==> src/rtl/load_use_scoreboard_if.sv <==
// rtl/load_use_scoreboard_if.sv - decode-side port bundle for the load-use scoreboard
interface load_use_scoreboard_if #(
  parameter int NUM_SRC = 2,
  parameter int REG_W   = 5,
  parameter int CNT_W   = 32
);
  logic [NUM_SRC-1:0]       src_en;
  logic [NUM_SRC*REG_W-1:0] src_req;
  logic                     issue_valid;
  logic                     issue_mem_read;
  logic [REG_W-1:0]         issue_req_w;
  logic                     flush;
  logic                     bubble;
  logic [2:0]               pending_cnt;
  logic [CNT_W-1:0]         stall_count;

  modport master (
    output src_en, src_req, issue_valid, issue_mem_read, issue_req_w, flush,
    input  bubble, pending_cnt, stall_count
  );

  modport slave (
    input  src_en, src_req, issue_valid, issue_mem_read, issue_req_w, flush,
    output bubble, pending_cnt, stall_count
  );
endinterface

==> src/rtl/load_use_scoreboard.sv <==
// rtl/load_use_scoreboard.sv - multi-cycle load-use hazard detector with flush and stall counter
module load_use_scoreboard #(
  parameter int NUM_SRC  = 2,
  parameter int REG_W    = 5,
  parameter int LOAD_LAT = 2,
  parameter int CNT_W    = 32
) (
  input logic                  clk,
  input logic                  rst,
  load_use_scoreboard_if.slave bus
);
  logic [LOAD_LAT-1:0] ent_v;
  logic [LOAD_LAT-1:0] ent_v_next;
  logic [REG_W-1:0]    ent_reg [LOAD_LAT];
  logic                hazard;
  logic                insert_v;
  logic [2:0]          pop_next;
  logic [2:0]          pending_q;
  logic [CNT_W-1:0]    stall_q;

  // Compare every enabled, non-zero source operand against every in-flight load destination.
  always_comb begin
    hazard = 1'b0;
    for (int i = 0; i < NUM_SRC; i++) begin
      for (int k = 0; k < LOAD_LAT; k++) begin
        if (bus.src_en[i] && (bus.src_req[i*REG_W +: REG_W] != '0) && ent_v[k] &&
            (ent_reg[k] == bus.src_req[i*REG_W +: REG_W])) begin
          hazard = 1'b1;
        end
      end
    end
  end

  assign bus.bubble = bus.issue_valid & hazard;

  // A stalled load re-presents next cycle, so it must not enter while bubble is high.
  assign insert_v = bus.issue_valid & bus.issue_mem_read & (bus.issue_req_w != '0) &
                    ~bus.bubble & ~bus.flush;

  // Next valid vector: shift toward retirement, or drop everything on flush.
  always_comb begin
    ent_v_next = '0;
    if (!bus.flush) begin
      for (int k = LOAD_LAT - 1; k > 0; k--) begin
        ent_v_next[k] = ent_v[k-1];
      end
      ent_v_next[0] = insert_v;
    end
  end

  // Population count of the post-edge scoreboard, registered as pending_cnt.
  always_comb begin
    pop_next = '0;
    for (int k = 0; k < LOAD_LAT; k++) begin
      pop_next = pop_next + {2'b00, ent_v_next[k]};
    end
  end

  // Valid bits and pending count; reset empties the scoreboard.
  always_ff @(posedge clk) begin
    if (rst) begin
      ent_v     <= '0;
      pending_q <= '0;
    end else begin
      ent_v     <= ent_v_next;
      pending_q <= pop_next;
    end
  end

  // Register numbers are only meaningful where v is set, so they shift unconditionally.
  always_ff @(posedge clk) begin
    ent_reg[0] <= bus.issue_req_w;
    for (int k = 1; k < LOAD_LAT; k++) begin
      ent_reg[k] <= ent_reg[k-1];
    end
  end

  // Saturating stall-cycle counter; flush leaves it alone, reset clears it.
  always_ff @(posedge clk) begin
    if (rst) begin
      stall_q <= '0;
    end else if (bus.bubble && (stall_q != '1)) begin
      stall_q <= stall_q + {{(CNT_W-1){1'b0}}, 1'b1};
    end
  end

  assign bus.pending_cnt = pending_q;
  assign bus.stall_count = stall_q;
endmodule
==> src/flat_wrapper.sv <==
// flat-port wrapper written by rule: the top's interface ports become plain ports
module load_use_scoreboard_flat 
#(
  parameter int NUM_SRC  = 2,
  parameter int REG_W    = 5,
  parameter int LOAD_LAT = 2,
  parameter int CNT_W    = 32
)
  (clk, rst, bus_src_en, bus_src_req, bus_issue_valid, bus_issue_mem_read, bus_issue_req_w, bus_flush, bus_bubble, bus_pending_cnt, bus_stall_count);
  load_use_scoreboard_if #(.NUM_SRC(NUM_SRC), .REG_W(REG_W), .CNT_W(CNT_W)) bus_i ();
  input logic clk;
  input logic rst;
  input wire logic [$bits(bus_i.src_en)-1:0] bus_src_en;
  input wire logic [$bits(bus_i.src_req)-1:0] bus_src_req;
  input wire logic [$bits(bus_i.issue_valid)-1:0] bus_issue_valid;
  input wire logic [$bits(bus_i.issue_mem_read)-1:0] bus_issue_mem_read;
  input wire logic [$bits(bus_i.issue_req_w)-1:0] bus_issue_req_w;
  input wire logic [$bits(bus_i.flush)-1:0] bus_flush;
  output wire logic [$bits(bus_i.bubble)-1:0] bus_bubble;
  output wire logic [$bits(bus_i.pending_cnt)-1:0] bus_pending_cnt;
  output wire logic [$bits(bus_i.stall_count)-1:0] bus_stall_count;
  assign bus_i.src_en = bus_src_en;
  assign bus_i.src_req = bus_src_req;
  assign bus_i.issue_valid = bus_issue_valid;
  assign bus_i.issue_mem_read = bus_issue_mem_read;
  assign bus_i.issue_req_w = bus_issue_req_w;
  assign bus_i.flush = bus_flush;
  assign bus_bubble = bus_i.bubble;
  assign bus_pending_cnt = bus_i.pending_cnt;
  assign bus_stall_count = bus_i.stall_count;
  load_use_scoreboard #(.NUM_SRC(NUM_SRC), .REG_W(REG_W), .LOAD_LAT(LOAD_LAT), .CNT_W(CNT_W)) u_core (.clk(clk), .rst(rst), .bus(bus_i));
endmodule
==> config.mk <==
export PLATFORM = asap7
export DESIGN_NAME = load_use_scoreboard_flat
export DESIGN_NICKNAME = d
export VERILOG_FILES = /design/src/rtl/load_use_scoreboard_if.sv /design/src/rtl/load_use_scoreboard.sv /design/src/flat_wrapper.sv
export SDC_FILE = /design/constraint.sdc
export NUM_CORES = 1
export LEC_CHECK = 0
export ABC_CLOCK_PERIOD_IN_PS = 310
export BUFFER_PORTS_ARGS = -buffer_cell BUFx2_ASAP7_75t_R
export CAP_MARGIN = 40
export CORE_MARGIN = 1
export CORE_UTILIZATION = 50
export CORNER = TC
export CTS_CLUSTER_SIZE = 16
export DETAILED_ROUTE_END_ITERATION = 7
export PLACE_DENSITY = 0.82
export SETUP_SLACK_MARGIN = 20.0
export SLEW_MARGIN = 0
export SYNTH_ARGS = -nofsm -noshare
export SYNTH_HDL_FRONTEND = slang
export SYNTH_SLANG_ARGS = --single-unit
export TNS_END_PERCENT = 50
==> constraint.sdc <==
# times in ps, capacitances in fF
create_clock -name clk -period 310 [get_ports clk]
set_input_delay 62 -clock clk [delete_from_list [all_inputs] [get_ports clk]]
set_output_delay 62 -clock clk [all_outputs]
set_load 1 [all_outputs]
==> impl_metrics.env <==
export IMPL_worst_skew_pair_late_latency_ps=58
export IMPL_via_count=3384
export IMPL_clock_period_minus_worst_slack_ps=363.3
export IMPL_layout_drive_gt1_share_pct=45.70
export IMPL_nets=428
export IMPL_cts_root_buf="BUFx2_ASAP7_75t_R"
export IMPL_floorplan_die_area_sq_um=113.4
export IMPL_postRouteWirelength_um=921
export IMPL_async_flop_share_pct=0
export IMPL_antenna_violating_nets_post_route=0
export IMPL_area_sequential_sq_um=13.41
export IMPL_synth_flop_cell="DFFHQNx1_ASAP7_75t_R"
export IMPL_yosysUniqueCellTypes=33
export IMPL_p_per_area_nw_per_um2=6043
export IMPL_cp_data_required_time_ps=248
export IMPL_standard_cell_core_area_sq_um=71.86
export IMPL_syn_instance_count=297
export IMPL_fill_cells=355
export IMPL_cts_path_max_buffers=2
export IMPL_tritoncts_num_sinks=46
export IMPL_chipHeight_um=10.65
export IMPL_diodes=0
export IMPL_timing_reg2reg_setup_slack_ps=-21
export IMPL_hold_path_class="input port to register"
export IMPL_gr_usage_all_layers_pct=9.836
export IMPL_synth_ff_latch_count=46
export IMPL_final_hold_violation_count=0
export IMPL_layout_setup_ws_ps=-53.28
export IMPL_finalClockSkew_ps=6.087
export IMPL_critical_path_class="register to primary output"
export IMPL_routedWlPerCell_um=1.964
export IMPL_largest_register_ff_count=32
export IMPL_finalWeightedCongestion=0.5507
export IMPL_area_delta_synth_final_pct=33.49
export IMPL_peakVddDrop_v=0.002090
export IMPL_dp_final_hpwl_um=636.5
export IMPL_rsz0062_at_grt="yes"
export IMPL_achievable_frequency_mhz=2753
export IMPL_total_leakage_power_nw=53.08
export IMPL_yosysSeqAreaShare_pct=35.87
export IMPL_drt_iter0_drc=81
export IMPL_initial_utilization_pct=52.04
export IMPL_syn_mean_instance_area_sq_um=0.1259
export IMPL_first_global_vias=3080
export IMPL_critical_path_max_fanout=3
export IMPL_cts_htree_levels=2
export IMPL_drt_drc_violations_left=0
export IMPL_first_drt_pass_iteration_count=4
export IMPL_setup_viol=24
export IMPL_worstSetupEndpointType="primary output"
export IMPL_setup_worst_path_start_class="register"
export IMPL_max_slew_margin_rel_pct=70.40
export IMPL_grt_first_pass_wirelength_um=1428
export IMPL_crit_arrival_ps=301
export IMPL_row_count=31
export IMPL_cts_inserted_buffers=5
export IMPL_failed_checks="negative setup slack"
export IMPL_cts_tree="built"
export IMPL_vias_per_cell=7.215
export IMPL_yosys_warnings=1
export IMPL_place_port_buffers=56
export IMPL_ioPinCount=58
export IMPL_placedInstanceArea_sq_um=45.96
export IMPL_fp_dieW_um=10.65
export IMPL_mappedNetlistNets=319
export IMPL_final_max_slew_viol_count=0
export IMPL_worst_setup_hold_path_clk_slew_ps=39
export IMPL_largest_net_degree_at_the_start_of_global_routing=15
export IMPL_multi_input_comb_area_sq_um=21.26
export IMPL_max_cap_violations=0
export IMPL_layoutNonFillerInstCount=469
export IMPL_outcome="finished, violations left"
export IMPL_worst_slew_pin_slew_ps=94.71
export IMPL_synth_area_sq_um=37.40
export IMPL_min_period_over_period_pct=117.2
export IMPL_dpl_cell_count=440
export IMPL_layout_cell_area_non_filler_sq_um=49.92
export IMPL_gr_total_overflow=0
report_power, final:
part           switching [mW]  leakage [nW]  internal [mW]
Sequential            0.00218          10.2          0.174
Clock                  0.0561         0.853         0.0389
Combinational          0.0124          42.1         0.0177
Total                  0.0707          53.1          0.231
routing by layer:
layer / wire length, um / track usage, %
M2: 310 / 21.38
M5: 36 / 2.851
M3: 445 / 19.94
M7: 0 / 0
M4: 128 / 3.606
M6: 0 / 0
kinds of logic (layout without fill, tap and decap cells):
kind of cell | Yosys count | in the layout | share of synthesized area, %
other | 1 | 1 | 0.1170
buffers and inverters | 62 | 171 | 8.421
and+or+nand+nor | 90 | 91 | 23.08
xor gates and xnor gates | 16 | 16 | 6.862
AOI/OAI and AO/OA | 82 | 82 | 25.65
DFF | 46 | 46 | 35.87
worst paths after layout:
path	start	to	depth (start not counted)
min reg2reg	u_core.bus.stall_count[27]	u_core.bus.stall_count[27]	1
max reg2reg	u_core.ent_reg[0][1]	u_core.bus.stall_count[4]	10
min	bus_issue_req_w[3]	u_core.ent_reg[0][3]	2
max	u_core.ent_reg[0][1]	bus_bubble	7
placed cells by master (no fill, tap or decap), types with 2 or more instances in the layout:
cell	synthesis	routed
NAND2x2_ASAP7_75t_R	0	3
AND2x2_ASAP7_75t_R	5	4
OA211x2_ASAP7_75t_R	14	14
OAI21x1_ASAP7_75t_R	3	3
AND4x1_ASAP7_75t_R	4	4
AOI21x1_ASAP7_75t_R	9	9
OR2x2_ASAP7_75t_R	4	4
BUFx2_ASAP7_75t_R	13	66
OR4x1_ASAP7_75t_R	15	15
INVx1_ASAP7_75t_R	47	47
NOR2x1_ASAP7_75t_R	12	12
XNOR2x2_ASAP7_75t_R	7	7
AND3x1_ASAP7_75t_R	13	12
AND5x1_ASAP7_75t_R	2	2
DFFHQNx1_ASAP7_75t_R	46	46
BUFx3_ASAP7_75t_R	1	40
XOR2x2_ASAP7_75t_R	9	9
OAI22x1_ASAP7_75t_R	2	2
NAND2x1_ASAP7_75t_R	7	4
OR3x1_ASAP7_75t_R	16	16
AOI211x1_ASAP7_75t_R	8	8
AO31x2_ASAP7_75t_R	2	2
BUFx6f_ASAP7_75t_R	0	11
AO21x1_ASAP7_75t_R	25	25
NOR3x1_ASAP7_75t_R	2	2
OR5x1_ASAP7_75t_R	9	9
OA21x2_ASAP7_75t_R	14	14
BUFx12f_ASAP7_75t_R	0	4
Yosys cell counts (5+ instances only):
cell / count / area [sq um]
OA21x2_ASAP7_75t_R: 14 / 1.429
AND3x1_ASAP7_75t_R: 13 / 1.137
NOR2x1_ASAP7_75t_R: 12 / 1.050
BUFx2_ASAP7_75t_R: 13 / 0.9477
AO21x1_ASAP7_75t_R: 25 / 2.187
OR3x1_ASAP7_75t_R: 16 / 1.400
XOR2x2_ASAP7_75t_R: 9 / 1.443
INVx1_ASAP7_75t_R: 47 / 2.056
DFFHQNx1_ASAP7_75t_R: 46 / 13.41
AND2x2_ASAP7_75t_R: 5 / 0.4374
OR5x1_ASAP7_75t_R: 9 / 1.050
AOI21x1_ASAP7_75t_R: 9 / 1.050
NAND2x1_ASAP7_75t_R: 7 / 0.6124
OR4x1_ASAP7_75t_R: 15 / 1.531
OA211x2_ASAP7_75t_R: 14 / 1.633
XNOR2x2_ASAP7_75t_R: 7 / 1.123
AOI211x1_ASAP7_75t_R: 8 / 1.400
repair_timing:
item                                   CTS  global route
setup buffers                           10             1
setup endpoints to repair               31            33
endpoints found under the hold margin    0             5
pin swaps                               12            23
resized for setup                       16            14
cloned                                   5             0
hold buffers                             0             5
layout make-up:
class	count	share of cell area [%]
clock buffers	8	1.519
inverters	48	4.235
multi-input cells	189	42.58
flip-flops and latches	46	26.87
well taps	62	3.621
tie cells	1	0.08762
repair buffers	115	21.09
through the flow:
| stage | utilization, % | worst slack [ps] | hold slack, ps | power, mW | TNS, ps |
|---|---|---|---|---|---|
| 2_1_floorplan | - | -10.83 | 51.39 | 0.2016 | -106.4 |
| 3_3_place_gp | 63.95 | -15.61 | 57.08 | 0.2121 | -223.5 |
| 3_5_place_dp | 63.95 | -17.15 | 56.78 | 0.2125 | -282.7 |
| 4_1_cts | 67.94 | -51.43 | 2.096 | 0.2987 | -331.0 |
| 5_1_grt | 69.47 | -63.11 | 15.03 | 0.3068 | -597.9 |
| 6_report | 69.47 | -53.28 | 18.83 | 0.3017 | -401.9 |
critical path, cell delays in order (launching register included):
cell                  delay (ps)
DFFHQNx1_ASAP7_75t_R          71
XNOR2x2_ASAP7_75t_R           41
OR5x1_ASAP7_75t_R             46
OAI22x1_ASAP7_75t_R           20
AOI22x1_ASAP7_75t_R           18
INVx2_ASAP7_75t_R             15
BUFx6f_ASAP7_75t_R            19
BUFx6f_ASAP7_75t_R            14
(Power assumes the default switching activity.)
